--- src/rtl/mem_ops_pkg.sv ---
// Shared definitions for the multiple-register load/store path.
// Holds the opcode patterns for LDM/STM/PUSH/POP, the sequencer state
// encoding, the architectural indices of SP/LR/PC, and small decode helpers.
package mem_ops_pkg;

    localparam logic [3:0] REG_SP = 4'd13;
    localparam logic [3:0] REG_LR = 4'd14;
    localparam logic [3:0] REG_PC = 4'd15;

    // Instruction bits 15:11 identify STM/LDM; bits 10:9 belong to Rn.
    localparam logic [4:0] STM_PREFIX  = 5'b11000;
    localparam logic [4:0] LDM_PREFIX  = 5'b11001;
    localparam logic [6:0] PUSH_OPCODE = 7'b1011010;
    localparam logic [6:0] POP_OPCODE  = 7'b1011110;

    typedef enum logic [1:0] {
        ST_IDLE,
        ST_ACCESS,
        ST_DRAIN,
        ST_DONE
    } state_t;

    typedef enum logic [2:0] {
        OP_NONE,
        OP_STM,
        OP_LDM,
        OP_PUSH,
        OP_POP
    } op_kind_t;

    function automatic op_kind_t decode_op(input logic [6:0] op);
        op_kind_t kind;
        kind = OP_NONE;
        if (op[6:2] == STM_PREFIX)
            kind = OP_STM;
        else if (op[6:2] == LDM_PREFIX)
            kind = OP_LDM;
        else if (op == PUSH_OPCODE)
            kind = OP_PUSH;
        else if (op == POP_OPCODE)
            kind = OP_POP;
        return kind;
    endfunction

    function automatic logic [3:0] popcount9(input logic [8:0] m);
        logic [3:0] cnt;
        cnt = 4'd0;
        for (int i = 0; i < 9; i++)
            cnt = cnt + {3'd0, m[i]};
        return cnt;
    endfunction

endpackage

--- src/rtl/lowest_set_bit.sv ---
// Priority encoder returning the index of the lowest set bit of a 9-bit
// pending-register mask. Bits 0..7 map to R0..R7, bit 8 to the LR/PC slot,
// so LR/PC is naturally served last.
// Ports:
//   mask  - pending register mask
//   index - index (0..8) of the lowest set bit; 0 when mask is empty
module lowest_set_bit (
    input  logic [8:0] mask,
    output logic [3:0] index
);

    always_comb begin
        index = 4'd0;
        // Scan downward so the lowest set bit is the last one to win.
        for (int i = 8; i >= 0; i--) begin
            if (mask[i])
                index = 4'(i);
        end
    end

endmodule

--- src/rtl/multi_reg_sequencer.sv ---
// Sequencer for LDM/STM/PUSH/POP: breaks one multiple-register instruction
// into one memory access per cycle, ascending register order, LR/PC last.
// Ports:
//   clk, rst                  - clock, synchronous active-high reset
//   start, opcode, rn,        - request and instruction fields, sampled
//   reg_list, extra_bit,        only when start is accepted in IDLE
//   base_val
//   stall                     - downstream hold; freezes the access stream
//   reg_raddr / reg_rdata     - combinational register-file read for stores
//   mem_write_en, mem_opcode,
//   mem_addr, mem_data_out    - data-memory stage request
//   mem_rdata                 - data-memory read data (one-cycle latency)
//   wb_en, wb_reg, wb_data    - load writeback
//   base_wb_en/_reg/_val      - base register / SP update, pulsed with done
//   busy, done                - status
module multi_reg_sequencer
    import mem_ops_pkg::*;
(
    input  logic        clk,
    input  logic        rst,
    input  logic        start,
    input  logic [6:0]  opcode,
    input  logic [2:0]  rn,
    input  logic [7:0]  reg_list,
    input  logic        extra_bit,
    input  logic [31:0] base_val,
    input  logic        stall,
    output logic [3:0]  reg_raddr,
    input  logic [31:0] reg_rdata,
    output logic        mem_write_en,
    output logic [6:0]  mem_opcode,
    output logic [31:0] mem_addr,
    output logic [31:0] mem_data_out,
    input  logic [31:0] mem_rdata,
    output logic        wb_en,
    output logic [3:0]  wb_reg,
    output logic [31:0] wb_data,
    output logic        base_wb_en,
    output logic [3:0]  base_wb_reg,
    output logic [31:0] base_wb_val,
    output logic        busy,
    output logic        done
);

    state_t      state_reg;
    op_kind_t    op_reg;
    logic [6:0]  opcode_reg;
    logic [8:0]  mask_reg;
    logic [31:0] addr_reg;
    logic [3:0]  extra_idx_reg;
    logic        base_ok_reg;
    logic [3:0]  base_idx_reg;
    logic [31:0] base_upd_reg;
    logic        wb_en_reg;
    logic [3:0]  wb_reg_reg;

    // Decode of the incoming request. Unrecognised opcodes get an empty
    // mask and therefore complete immediately with no access.
    op_kind_t    start_op;
    logic        start_stack;
    logic [8:0]  start_mask;
    logic [3:0]  start_n;
    logic [31:0] span;

    assign start_op    = decode_op(opcode);
    assign start_stack = (start_op == OP_PUSH) || (start_op == OP_POP);
    assign start_mask  = (start_op == OP_NONE) ? 9'd0
                                               : {extra_bit & start_stack, reg_list};
    assign start_n     = popcount9(start_mask);
    assign span        = {26'd0, start_n, 2'b00};

    // Current access.
    logic [3:0] lsb_idx;
    logic [3:0] cur_reg;
    logic [8:0] mask_after;
    logic       is_store;
    logic       issue;

    lowest_set_bit u_lowest_set_bit (
        .mask  (mask_reg),
        .index (lsb_idx)
    );

    assign cur_reg    = (lsb_idx == 4'd8) ? extra_idx_reg : lsb_idx;
    assign mask_after = mask_reg & (mask_reg - 9'd1);
    assign is_store   = (op_reg == OP_STM) || (op_reg == OP_PUSH);
    // Reset suppresses the access of the reset cycle itself.
    assign issue      = (state_reg == ST_ACCESS) && !stall && !rst;

    always_ff @(posedge clk) begin
        if (rst) begin
            state_reg     <= ST_IDLE;
            op_reg        <= OP_NONE;
            opcode_reg    <= 7'd0;
            mask_reg      <= 9'd0;
            addr_reg      <= 32'd0;
            extra_idx_reg <= 4'd0;
            base_ok_reg   <= 1'b0;
            base_idx_reg  <= 4'd0;
            base_upd_reg  <= 32'd0;
            wb_en_reg     <= 1'b0;
            wb_reg_reg    <= 4'd0;
        end else begin
            // Load data returns one cycle after the read is issued.
            wb_en_reg <= issue && !is_store;
            if (issue && !is_store)
                wb_reg_reg <= cur_reg;

            case (state_reg)
                ST_IDLE: begin
                    if (start) begin
                        op_reg        <= start_op;
                        opcode_reg    <= opcode;
                        mask_reg      <= start_mask;
                        addr_reg      <= (start_op == OP_PUSH) ? base_val - span : base_val;
                        extra_idx_reg <= (start_op == OP_PUSH) ? REG_LR : REG_PC;
                        base_idx_reg  <= start_stack ? REG_SP : {1'b0, rn};
                        base_upd_reg  <= (start_op == OP_PUSH) ? base_val - span
                                                               : base_val + span;
                        // An LDM that reloads its own base keeps the loaded value.
                        base_ok_reg   <= (start_n != 4'd0) &&
                                         !((start_op == OP_LDM) && reg_list[rn]);
                        state_reg     <= (start_n == 4'd0) ? ST_DONE : ST_ACCESS;
                    end
                end
                ST_ACCESS: begin
                    if (!stall) begin
                        mask_reg <= mask_after;
                        addr_reg <= addr_reg + 32'd4;
                        if (mask_after == 9'd0)
                            state_reg <= is_store ? ST_DONE : ST_DRAIN;
                    end
                end
                ST_DRAIN: state_reg <= ST_DONE;
                default:  state_reg <= ST_IDLE;
            endcase
        end
    end

    assign busy         = (state_reg != ST_IDLE);
    assign done         = (state_reg == ST_DONE);
    assign mem_opcode   = opcode_reg;
    assign mem_addr     = addr_reg;
    assign mem_write_en = issue && is_store;
    assign reg_raddr    = (state_reg == ST_ACCESS) ? cur_reg : 4'd0;
    assign mem_data_out = mem_write_en ? reg_rdata : 32'd0;
    assign wb_en        = wb_en_reg && !rst;
    assign wb_reg       = wb_reg_reg;
    assign wb_data      = mem_rdata;
    assign base_wb_en   = done && base_ok_reg;
    assign base_wb_reg  = base_idx_reg;
    assign base_wb_val  = base_upd_reg;

endmodule

--- config.mk ---
export PLATFORM = asap7
export DESIGN_NAME = multi_reg_sequencer
export DESIGN_NICKNAME = d
export VERILOG_FILES = /design/src/rtl/mem_ops_pkg.sv /design/src/rtl/lowest_set_bit.sv /design/src/rtl/multi_reg_sequencer.sv
export SDC_FILE = /design/constraint.sdc
export NUM_CORES = 1
export LEC_CHECK = 0
export CELL_PAD_IN_SITES_DETAIL_PLACEMENT = 1
export CELL_PAD_IN_SITES_GLOBAL_PLACEMENT = 1
export CORE_UTILIZATION = 40
export CORNER = WC
export DETAILED_ROUTE_END_ITERATION = 8
export DONT_BUFFER_PORTS = 1
export PLACE_DENSITY_LB_ADDON = 0.05
export SYNTH_ARGS = -nofsm -noshare
export SYNTH_HDL_FRONTEND = slang
export SYNTH_SLANG_ARGS = --single-unit
--- constraint.sdc ---
# times in ps, capacitances in fF
create_clock -name clk -period 1770 [get_ports clk]
set_input_delay 354 -clock clk [delete_from_list [all_inputs] [get_ports clk]]
set_output_delay 354 -clock clk [all_outputs]
set_load 2 [all_outputs]
==> results_tabular.tex, run 1 <==
\begin{tabular}{lr}
\hline
Metric & Value \\
\hline
\multicolumn{2}{l}{\textbf{STA}} \\
Setup TNS after final layout & 0 ps \\
Unrepaired setup endpoints after global routing & false \\
Max frequency & 692.8 MHz \\
Share of the clock period used by the worst path after layout & 81.54\% \\
Maximum clock skew at final layout & 8.029 ps \\
Final setup vio count & 0 \\
Max-slew violations & 0 \\
Relative slew margins & 15.19\% \\
Total count of hold-check failures in the final report & 0 \\
Tmin final & 1443 ps \\
Final Worst Setup Slack & 326.7 ps \\
Final-layout worst hold slack & 81.93 ps \\
Worst-margin pin slew & 271.4 ps \\
\multicolumn{2}{l}{\textbf{GRT}} \\
GRT Overall Usage & 11.04\% \\
Via count of the first global-routing pass & 8423 \\
Remaining global-route overflow & 0 \\
First-pass GRT wire length & 5.005 mm \\
Maximum number of pins on one net before global-route repair & 68 \\
\multicolumn{2}{l}{\textbf{Worst setup path}} \\
Buffers plus inverters on the worst setup path & 2 \\
Cell occurring most often along the worst timing path & FAx1 \\
Type of the worst setup path & input pin to flip-flop \\
Type of destination of the critical path & flip-flop \\
Cell at the slowest stage of the critical path & FAx1 \\
Cell family with most CP delay & simple AND/OR/NAND/NOR gates \\
Data arrival time of the critical path & 1521 ps \\
Type of origin of the critical path & input pin \\
Required time at the endpoint of the critical path & 1848 ps \\
Ordered cell list for the critical path & INVx1 > OR5x1 > NAND2x1 > AND2x2 > FAx1 > INVx1 > FAx1 > FAx1 > XNOR2x2 > FAx1 > AND2x2 > AOI221x1 > AND2x2 > OR5x1 > OA211x2 > AO221x1 > AOI21x1 \\
Slowest stage delay, CP & 126 ps \\
Worst-path fanout max & 20 \\
\multicolumn{2}{l}{\textbf{Logic synthesis}} \\
Count of state elements after synthesis & 96 \\
Share of flip-flops with an asynchronous set or reset after synthesis & 0\% \\
Cell taking the most area after synthesis & DFFHQNx1 \\
Flip-flop cell with the highest count after synthesis & DFFHQNx1 \\
Post-synth top area share & 23.91\% \\
Post-synthesis average cell area & 0.1124 sq um \\
Seq/Total Area, Yosys & 23.91\% \\
Synth Warn \# & 1 \\
Library cells used by synthesis & 44 \\
Top cells by area in the synthesized netlist & DFFHQNx1 24\%, BUFx2 7.5\%, AND2x2 6.1\% \\
Net count after synthesis & 1168 \\
Cell area after technology mapping & 117.1 sq um \\
Number of instances in the synthesized netlist & 1042 \\
\multicolumn{2}{l}{\textbf{Placement}} \\
Final weighted congestion in routability-driven placement & 0.5684 \\
Place WS & 216.9 ps \\
Placed cell count & 1047 \\
Total half-perimeter wirelength after legalization and detailed placement & 2.603 mm \\
Port Buffers & 0 \\
\multicolumn{2}{l}{\textbf{Final layout}} \\
Antenna cell count & 0 \\
Final core utilization & 39.21\% \\
Fraction of final layout cells sized beyond drive strength 1 & 28.28\% \\
Synthesis-to-finish area growth & -2.802\% \\
NumNets Final & 1058 \\
Highest-count cells in the layout ignoring fill and taps & 138 x INVx1, 96 x DFFHQNx1, 81 x AND2x2, 66 x AO21x1, 53 x AND3x1 \\
Final standard cell count with taps included and fillers excluded & 1063 \\
Commonest non-fill, non-tap cell in the layout & INVx1 \\
\multicolumn{2}{l}{\textbf{Floorplan}} \\
Row count & 63 \\
Starting Density & 40.34\% \\
Number of top-level pins & 271 \\
Die Wd & 19.11 um \\
Placeable core region & 290.3 sq um \\
Height of the chip & 19.11 um \\
Die Footprint & 365.2 sq um \\
\multicolumn{2}{l}{\textbf{Detailed routing}} \\
Vias per cell & 8.540 \\
Sum of routed wire length over all layers & 3.423 mm \\
Routed wirelength normalized by instance count & 3.220 um \\
Routed Antenna Nets & 0 \\
Drt pass-1 iters & 6 \\
Detailed Route Iter0 Violations & 200 \\
Number of DRC violations after detailed routing & 0 \\
Vias post-DR & 9078 \\
\multicolumn{2}{l}{\textbf{Clocking}} \\
Clock input transition at the sequential cells of the worst setup and hold paths & 49 ps \\
Number of buffers added to fix hold violations after cts & 0 \\
Post-cts repair resize count & 0 \\
Post-CTS Setup Inserts & 0 \\
Total clock sinks & 96 \\
Max Root-Sink Buffers & 2 \\
TritonCTS clock tree & done \\
Latest clock arrival within the worst-skew pair & 102 ps \\
\# H-tree levels & 3 \\
Number of CTS-inserted buffers & 9 \\
Clock root cell & BUFx4 \\
\multicolumn{2}{l}{\textbf{Power}} \\
Power density over the cells & 1206 mW/mm\^{}2 \\
Peak supply drop & 0.3347 mV \\
LEAKAGE & 1318 nW \\
\multicolumn{2}{l}{\textbf{Flow run}} \\
Number of max-cap violations & 0 \\
\multicolumn{2}{l}{\textbf{Outcome}} \\
Run status & complete, no violations \\
\multicolumn{2}{l}{\textbf{Min path}} \\
Worst min path class & flip-flop to flip-flop \\
\hline
\end{tabular}
[synth_stat cells, drive strengths merged (32+ instances only)]
| cell | count |
|---|---|
| OR3 | 48 |
| INV | 140 |
| OA21 | 43 |
| NOR2 | 32 |
| BUF | 129 |
| AO21 | 66 |
| OA211 | 38 |
| XNOR2 | 32 |
| DFFHQN | 96 |
| AND2 | 82 |
| NAND2 | 51 |
| AND3 | 53 |
[through the flow]
| stage | total power, W | instance area [sq um] |
|---|---|---|
| after global placement | 0.0001040 | 111.5 |
| after global routing | 0.0001421 | 113.8 |
| after floorplan | 0.0001049 | 117.1 |
| after detailed placement | 0.0001045 | 111.5 |
| after CTS | 0.0001384 | 113.8 |
| final | 0.0001372 | 113.8 |
[worst paths after layout]
| check | start | endpoint | slack, ps | cells after the start |
|---|---|---|---|---|
| worst max-delay path | opcode[4] | base_wb_val[10]$_SDFFE_PP0P_ | 327 | 17 |
| worst min-delay path | extra_idx_reg[2]$_SDFFE_PP0P_ | extra_idx_reg[2]$_SDFFE_PP0P_ | 82 | 1 |
| worst max register to register | mem_addr[5]$_SDFFE_PP0P_ | mem_addr[30]$_SDFFE_PP0P_ | 1004 | 9 |
| worst min register to register | extra_idx_reg[2]$_SDFFE_PP0P_ | extra_idx_reg[2]$_SDFFE_PP0P_ | 82 | 1 |
[metal layers]
layer	share of wire, %	routed length [um]	vias to the layer above	GRT usage [%]
M1	-	-	3323	-
M2	41	1401	5013	25.72
M3	42	1454	581	20.27
M4	13	428	147	5.235
M5	4.0	137	14	2.912
M6	0.058	2	0	0.1202
M7	0	0	-	0
[cell type report]
cell class                 count  area, sq um
tap                          126        3.674
fill                        1815        176.4
clock inverter                 3       0.5249
inverter                     140        6.153
sequential                    96        27.99
multi-input combinational    677        73.05
clock buffer                  13        1.793
timing repair buffer           8       0.6269
[cells by family after synthesis]
group | Yosys count | share of synthesized area [%]
flip-flops | 96 | 23.91
AND/OR/NAND/NOR | 372 | 29.67
AO/OA/AOI/OAI | 250 | 25.10
buffers and inverters | 269 | 13.71
adder cells (fa/ha/maj) | 15 | 2.117
XOR/XNOR | 40 | 5.491
[where the power goes]
part           internal (W)  switching [W]
Combinational     0.0000163      0.0000218
Sequential        0.0000584     0.00000417
Clock             0.0000160      0.0000193
Note: power is estimated with default switching activity, not from simulation.
==> run 2: changes to the inputs <==
--- a/config.mk
+++ b/config.mk
@@ -5,6 +5,7 @@
 export SDC_FILE = /design/constraint.sdc
 export NUM_CORES = 1
 export LEC_CHECK = 0
+export ABC_AREA = 1
 export CELL_PAD_IN_SITES_DETAIL_PLACEMENT = 1
 export CELL_PAD_IN_SITES_GLOBAL_PLACEMENT = 1
 export CORE_UTILIZATION = 40
==> constraint.sdc (replaced) <==
# times in ps, capacitances in fF
create_clock -name clk -period 1235 [get_ports clk]
set_input_delay 247 -clock clk [delete_from_list [all_inputs] [get_ports clk]]
set_output_delay 247 -clock clk [all_outputs]
set_load 2 [all_outputs]
==> results_tabular.tex, run 2 <==
\begin{tabular}{lr}
\hline
Metric & Value \\
\hline
\multicolumn{2}{l}{\textbf{Floorplan}} \\
Starting Density & 40.88\% \\
Die Footprint & 384.4 sq um \\
Die Wd & 19.61 um \\
Height of the chip & 19.61 um \\
Number of top-level pins & 271 \\
Row count & 64 \\
Placeable core region & 303.3 sq um \\
\multicolumn{2}{l}{\textbf{Worst setup path}} \\
Type of origin of the critical path & input pin \\
Required time at the endpoint of the critical path & 1312 ps \\
Last element of the critical path & base\_wb\_val[19]\$\_SDFFE\_PP0P\_ \\
Timing startpoint of the critical path & opcode[1] \\
FF-to-FF path depth & 18 \\
Type of destination of the critical path & flip-flop \\
Worst-path fanout max & 5 \\
Data arrival time of the critical path & 1254 ps \\
Type of the worst setup path & input pin to flip-flop \\
Setup slack on the worst flop-to-flop path & 455 ps \\
Worst reg2reg endpoint & mem\_addr[31]\$\_SDFFE\_PP0P\_ \\
Reg-to-Reg Start & mem\_addr[2]\$\_SDFFE\_PP0P\_ \\
\multicolumn{2}{l}{\textbf{Final layout}} \\
NumNets Final & 1227 \\
Highest-count cells in the layout ignoring fill and taps & 167 x INVx1, 124 x AO21x1, 97 x AOI21x1, 96 x DFFHQNx1 \\
Antenna cell count & 0 \\
Fraction of final layout cells sized beyond drive strength 1 & 23.78\% \\
Final core utilization & 41.29\% \\
Commonest non-fill, non-tap cell in the layout & INVx1 \\
Filler Cells Inserted & 2040 \\
Synthesis-to-finish area growth & 1.000\% \\
\multicolumn{2}{l}{\textbf{Detailed routing}} \\
Routed wirelength normalized by instance count & 2.826 um \\
Vias per cell & 7.718 \\
Vias post-DR & 9524 \\
Sum of routed wire length over all layers & 3.487 mm \\
Routed Antenna Nets & 0 \\
Drt pass-1 iters & 4 \\
Detailed Route Iter0 Violations & 80 \\
Number of DRC violations after detailed routing & 0 \\
\multicolumn{2}{l}{\textbf{GRT}} \\
Via count of the first global-routing pass & 8697 \\
First-pass GRT wire length & 5.172 mm \\
GRT Overall Usage & 10.86\% \\
Maximum number of pins on one net before global-route repair & 67 \\
Remaining global-route overflow & 0 \\
\multicolumn{2}{l}{\textbf{Logic synthesis}} \\
Seq/Total Area, Yosys & 22.58\% \\
Post-synth top area share & 22.58\% \\
Top cells by area in the synthesized netlist & DFFHQNx1 23\%, AOI21x1 9.1\%, AO21x1 8.7\% \\
Library cells used by synthesis & 39 \\
Share of flip-flops with an asynchronous set or reset after synthesis & 0\% \\
Number of instances in the synthesized netlist & 1151 \\
Post-synthesis average cell area & 0.1077 sq um \\
Cell area after technology mapping & 124.0 sq um \\
Cell taking the most area after synthesis & DFFHQNx1 \\
Net count after synthesis & 1277 \\
Count of state elements after synthesis & 96 \\
Most used standard cell by instance count after synthesis & INVx1 \\
Synth Warn \# & 1 \\
Flip-flop cell with the highest count after synthesis & DFFHQNx1 \\
Synth top cells by count & 172 x INVx1, 124 x AO21x1, 97 x AOI21x1 \\
\multicolumn{2}{l}{\textbf{Power}} \\
Final total power & 0.0002347 W \\
LEAKAGE & 1453 nW \\
Power density over the cells & 1874 mW/mm\^{}2 \\
Peak supply drop & 0.4675 mV \\
\multicolumn{2}{l}{\textbf{Clocking}} \\
Clock root cell & BUFx4 \\
\# H-tree levels & 3 \\
Max Root-Sink Buffers & 2 \\
Total clock sinks & 96 \\
Post-cts repair resize count & 0 \\
Number of CTS-inserted buffers & 9 \\
Latest clock arrival within the worst-skew pair & 103 ps \\
Number of buffers added to fix hold violations after cts & 0 \\
TritonCTS clock tree & done \\
Post-CTS Setup Inserts & 0 \\
Clock input transition at the sequential cells of the worst setup and hold paths & 46 ps \\
\multicolumn{2}{l}{\textbf{Min path}} \\
Worst min path class & flip-flop to flip-flop \\
\multicolumn{2}{l}{\textbf{Placement}} \\
Port Buffers & 0 \\
Total half-perimeter wirelength after legalization and detailed placement & 2.741 mm \\
Final weighted congestion in routability-driven placement & 0.5769 \\
Place WS & -52.00 ps \\
\multicolumn{2}{l}{\textbf{STA}} \\
Max frequency & 849.2 MHz \\
Unrepaired setup endpoints after global routing & false \\
Final-layout worst hold slack & 78.35 ps \\
Max-slew violations & 0 \\
Worst-margin pin slew & 259.9 ps \\
Relative slew margins & 18.77\% \\
Final setup vio count & 0 \\
Share of the clock period used by the worst path after layout & 95.35\% \\
Setup TNS after final layout & 0 ps \\
Maximum clock skew at final layout & 8.591 ps \\
Final Worst Setup Slack & 57.39 ps \\
Total count of hold-check failures in the final report & 0 \\
Tmin final & 1178 ps \\
\multicolumn{2}{l}{\textbf{Flow run}} \\
Number of max-cap violations & 0 \\
\multicolumn{2}{l}{\textbf{Outcome}} \\
Run status & complete, no violations \\
\hline
\end{tabular}
## run 2: cell types whose count changed after synthesis, moves of 30 or more
cell     delta
AO21x1     +58
AOI21x1    +74
BUFx2      -34
INVx1      +33
NOR2x1     +63
OA211x2    -33
OAI21x1    +30
OR3x1      -39
XNOR2x2    -30
## run 2: report_power, final
group	total, W	switching [W]	internal, W	leakage [nW]
Combinational	0.0000924	0.0000549	0.0000363	1160
Clock	0.0000437	0.0000281	0.0000155	27.6
Sequential	0.0000986	0.00000769	0.0000907	263
Total	0.000235	0.0000907	0.000143	1450
## run 2: worst min path at each step
| stage | startpoint | endpoint | slack [ps] | cells past startpoint |
|---|---|---|---|---|
| floorplan | base_wb_val[2]$_SDFFE_PP0P_ | base_wb_val[2]$_SDFFE_PP0P_ | 76 | 1 |
| global placement | base_wb_val[2]$_SDFFE_PP0P_ | base_wb_val[2]$_SDFFE_PP0P_ | 79 | 1 |
| detailed placement | base_wb_val[2]$_SDFFE_PP0P_ | base_wb_val[2]$_SDFFE_PP0P_ | 79 | 1 |
| CTS | base_wb_val[2]$_SDFFE_PP0P_ | base_wb_val[2]$_SDFFE_PP0P_ | 79 | 1 |
| global route | base_wb_val[2]$_SDFFE_PP0P_ | base_wb_val[2]$_SDFFE_PP0P_ | 83 | 1 |
| finish | base_wb_val[2]$_SDFFE_PP0P_ | base_wb_val[2]$_SDFFE_PP0P_ | 78 | 1 |
## run 2: metal layers
metal | share of wire, % | routed length [um] | vias to the layer above | global-route usage (%)
M1 | - | - | 3652 | -
M2 | 45 | 1566 | 5149 | 27.84
M3 | 40 | 1407 | 545 | 18.40
M4 | 10 | 351 | 174 | 3.976
M5 | 4.6 | 160 | 4 | 3.240
M6 | 0 | 0 | 0 | 0.03286
M7 | 0 | 0 | - | 0
## run 2: final cells by class
class                      instances  area, sq um  share of cell area [%]
tap                              128        3.732                   2.981
clock inverter                     5       0.6707                  0.5356
sequential                        96        27.99                   22.35
timing repair buffer              28        2.100                   1.677
multi-input combinational        787        81.50                   65.08
inverter                         179        8.034                   6.415
clock buffer                      11        1.196                  0.9547
## run 2: logic make-up (layout without fill, tap and decap cells)
family                     count (synthesis)  count (layout)  share of synthesized area [%]
and+or+nand+nor                          382             382                          29.08
AOI/OAI and AO/OA                        371             371                          32.08
buffers and inverters                    268             223                          11.69
DFF                                       96              96                          22.58
xor gates and xnor gates                  24              24                          3.104
adders and majority gates                 10              10                          1.470
## run 2: through the flow
step | instance area (sq um) | std cells
2_1_floorplan | 124.0 | 1151
3_3_place_gp | 123.2 | 1216
3_5_place_dp | 123.2 | 1216
4_1_cts | 125.1 | 1232
5_1_grt | 125.2 | 1234
6_report | 125.2 | 1234
## run 2: worst max-delay path: stages
cell     delay (ps)
INVx1            10
NOR2x1           21
NAND2x1          29
AOI21x1          23
OAI22x1          31
NOR2x1           23
XOR2x2           53
FAx1             87
INVx1            27
FAx1             57
FAx1            134
AND2x2           65
NOR2x1           23
INVx1            36
FAx1             55
BUFx2            47
AOI21x1          19
NAND2x2          41
NAND3x1          29
BUFx2            42
NOR3x1           30
NAND2x1          24
AOI21x1          40
AOI21x1          32
AOI21x1          24
==> run 3: changes to the inputs <==
--- a/config.mk
+++ b/config.mk
@@ -6,13 +6,14 @@
 export NUM_CORES = 1
 export LEC_CHECK = 0
 export ABC_AREA = 1
+export BUFFER_PORTS_ARGS = -buffer_cell BUFx2_ASAP7_75t_R
 export CELL_PAD_IN_SITES_DETAIL_PLACEMENT = 1
 export CELL_PAD_IN_SITES_GLOBAL_PLACEMENT = 1
-export CORE_UTILIZATION = 40
+export CORE_UTILIZATION = 37
 export CORNER = WC
 export DETAILED_ROUTE_END_ITERATION = 8
-export DONT_BUFFER_PORTS = 1
-export PLACE_DENSITY_LB_ADDON = 0.05
+export PLACE_DENSITY = 0.8
 export SYNTH_ARGS = -nofsm -noshare
 export SYNTH_HDL_FRONTEND = slang
 export SYNTH_SLANG_ARGS = --single-unit
+export TNS_END_PERCENT = 10
==> results_tabular.tex, run 3 (synthesis gave the netlist of run 2 again) <==
\begin{tabular}{lr}
\hline
Metric & Value \\
\hline
\multicolumn{2}{l}{\textbf{Power}} \\
LEAKAGE & 1806 nW \\
Share of power burned in the clock network & 18.2\% \\
Internal power of the cells & 0.0001534 W \\
Power density over the cells & 1803 mW/mm\^{}2 \\
Sw Pwr & 0.0001035 W \\
Sequential cell fraction of total power & 38.2\% \\
Part of the total power dissipated in combinational logic & 43.6\% \\
Fraction of power spent switching nets & 40.01\% \\
Peak supply drop & 0.8810 mV \\
\multicolumn{2}{l}{\textbf{Final layout}} \\
NumNets Final & 1461 \\
Fraction of final layout cells sized beyond drive strength 1 & 37.09\% \\
Commonest non-fill, non-tap cell in the layout & BUFx2 \\
Synthesis-to-finish area growth & 15.77\% \\
Final core utilization & 43.47\% \\
Highest-count cells in the layout ignoring fill and taps & 255 x BUFx2, 167 x INVx1, 124 x AO21x1, 97 x AOI21x1, 96 x DFFHQNx1 \\
Antenna cell count & 0 \\
Final standard cell count with taps included and fillers excluded & 1474 \\
Design area & 143.5 sq um \\
\multicolumn{2}{l}{\textbf{Placement}} \\
Placed cell count & 1457 \\
Total half-perimeter wirelength after legalization and detailed placement & 2.858 mm \\
Final weighted congestion in routability-driven placement & 0.5917 \\
Area post-placement & 140.6 sq um \\
Place WS & -81.06 ps \\
Port Buffers & 206 \\
\multicolumn{2}{l}{\textbf{Detailed routing}} \\
Drt pass-1 iters & 4 \\
Detailed Route Iter0 Violations & 128 \\
Vias per cell & 7.212 \\
Routed Antenna Nets & 0 \\
Vias post-DR & 10631 \\
Routed wirelength normalized by instance count & 2.422 um \\
Number of DRC violations after detailed routing & 0 \\
Sum of routed wire length over all layers & 3.570 mm \\
\multicolumn{2}{l}{\textbf{Worst setup path}} \\
Buffers plus inverters on the worst setup path & 6 \\
Data arrival time of the critical path & 1273 ps \\
Cell occurring most often along the worst timing path & FAx1 \\
Type of origin of the critical path & input pin \\
Cell at the slowest stage of the critical path & FAx1 \\
Worst-path fanout max & 7 \\
Slowest stage delay, CP & 133 ps \\
Type of the worst setup path & input pin to flip-flop \\
Cell family with most CP delay & adder cells \\
Type of destination of the critical path & flip-flop \\
Required time at the endpoint of the critical path & 1315 ps \\
\multicolumn{2}{l}{\textbf{Floorplan}} \\
Die Footprint & 412.3 sq um \\
Starting Density & 37.55\% \\
Placeable core region & 330.2 sq um \\
Row count & 67 \\
Die Wd & 20.31 um \\
Height of the chip & 20.31 um \\
Number of top-level pins & 271 \\
\multicolumn{2}{l}{\textbf{Clocking}} \\
TritonCTS clock tree & done \\
Total clock sinks & 96 \\
Clock root cell & BUFx4 \\
\# H-tree levels & 3 \\
Max Root-Sink Buffers & 2 \\
Clock input transition at the sequential cells of the worst setup and hold paths & 53 ps \\
Latest clock arrival within the worst-skew pair & 107 ps \\
Number of buffers added to fix hold violations after cts & 0 \\
Number of CTS-inserted buffers & 9 \\
\multicolumn{2}{l}{\textbf{GRT}} \\
Remaining global-route overflow & 0 \\
Maximum number of pins on one net before global-route repair & 43 \\
GRT Overall Usage & 10.40\% \\
Via count of the first global-routing pass & 9938 \\
First-pass GRT wire length & 5.424 mm \\
\multicolumn{2}{l}{\textbf{STA}} \\
Final setup vio count & 0 \\
Worst-margin pin slew & 221.9 ps \\
Setup TNS after final layout & 0 ps \\
Max frequency & 838.5 MHz \\
Share of the clock period used by the worst path after layout & 96.57\% \\
Max-slew violations & 0 \\
Maximum clock skew at final layout & 10.34 ps \\
Tmin final & 1193 ps \\
Unrepaired setup endpoints after global routing & false \\
Relative slew margins & 30.64\% \\
Total count of hold-check failures in the final report & 0 \\
Final Worst Setup Slack & 42.40 ps \\
\multicolumn{2}{l}{\textbf{Min path}} \\
Worst min path class & flip-flop to flip-flop \\
\multicolumn{2}{l}{\textbf{Outcome}} \\
Run status & complete, no violations \\
\multicolumn{2}{l}{\textbf{Flow run}} \\
Number of max-cap violations & 0 \\
\hline
\end{tabular}
==> run 3: changes by cell type in the layout (fill, tap and decap cells not counted), sizes merged <==
cell	previous run	this run
BUF	39	271
INV	183	181
CKINVDC	1	5
==> run 3: cell type report <==
class / instances / area, sq um
fill: 2329 / 186.6
multi-input combinational: 787 / 81.50
sequential: 96 / 27.99
timing repair buffer: 262 / 19.26
inverter: 179 / 8.019
tap: 134 / 3.907
clock inverter: 7 / 1.939
clock buffer: 9 / 0.9185
==> run 3: path summary, 6_finish.rpt <==
| check | startpoint | to | slack, ps | cells after the start |
|---|---|---|---|---|
| hold reg to reg | base_wb_val[2]$_SDFFE_PP0P_ | base_wb_val[2]$_SDFFE_PP0P_ | 80 | 1 |
| setup reg to reg | mem_addr[2]$_SDFFE_PP0P_ | mem_addr[31]$_SDFFE_PP0P_ | 434 | 18 |
| setup / recovery | opcode[1] | base_wb_val[20]$_SDFFE_PP0P_ | 42 | 25 |
| hold / removal | base_wb_val[2]$_SDFFE_PP0P_ | base_wb_val[2]$_SDFFE_PP0P_ | 80 | 1 |
==> run 3: power groups by stage <==
stage | Sequential (W) | Combinational [W] | Clock [W]
floorplan | 0.000101 | 0.0000865 | 0
global placement | 0.000102 | 0.000112 | 0
detailed placement | 0.000102 | 0.000113 | 0
CTS | 0.0000989 | 0.000113 | 0.0000479
global route | 0.0000998 | 0.000119 | 0.0000501
finish | 0.0000989 | 0.000113 | 0.0000471
==> run 3: metrics by stage <==
stage               total power [W]  hold WS [ps]
global route              0.0002686         83.40
global placement          0.0002139         78.37
CTS                       0.0002599         79.98
finish                    0.0002588         79.63
detailed placement        0.0002147         80.21
floorplan                 0.0001873         75.57
==> run 3: what timing repair did <==
action	4_1_cts	5_1_grt
setup buffers	0	1
setup endpoints to repair	0	40
resized for setup	0	0
==> run 3: layer usage <==
metal  global-route usage, %  up-vias  wire [um]
M7                         0        -          0
M6                   0.09219        0          0
M5                     2.834       10        128
M4                     3.143      168        412
M3                     19.81      639       1598
M2                     24.83     5695       1430
M1                         -     4119          -
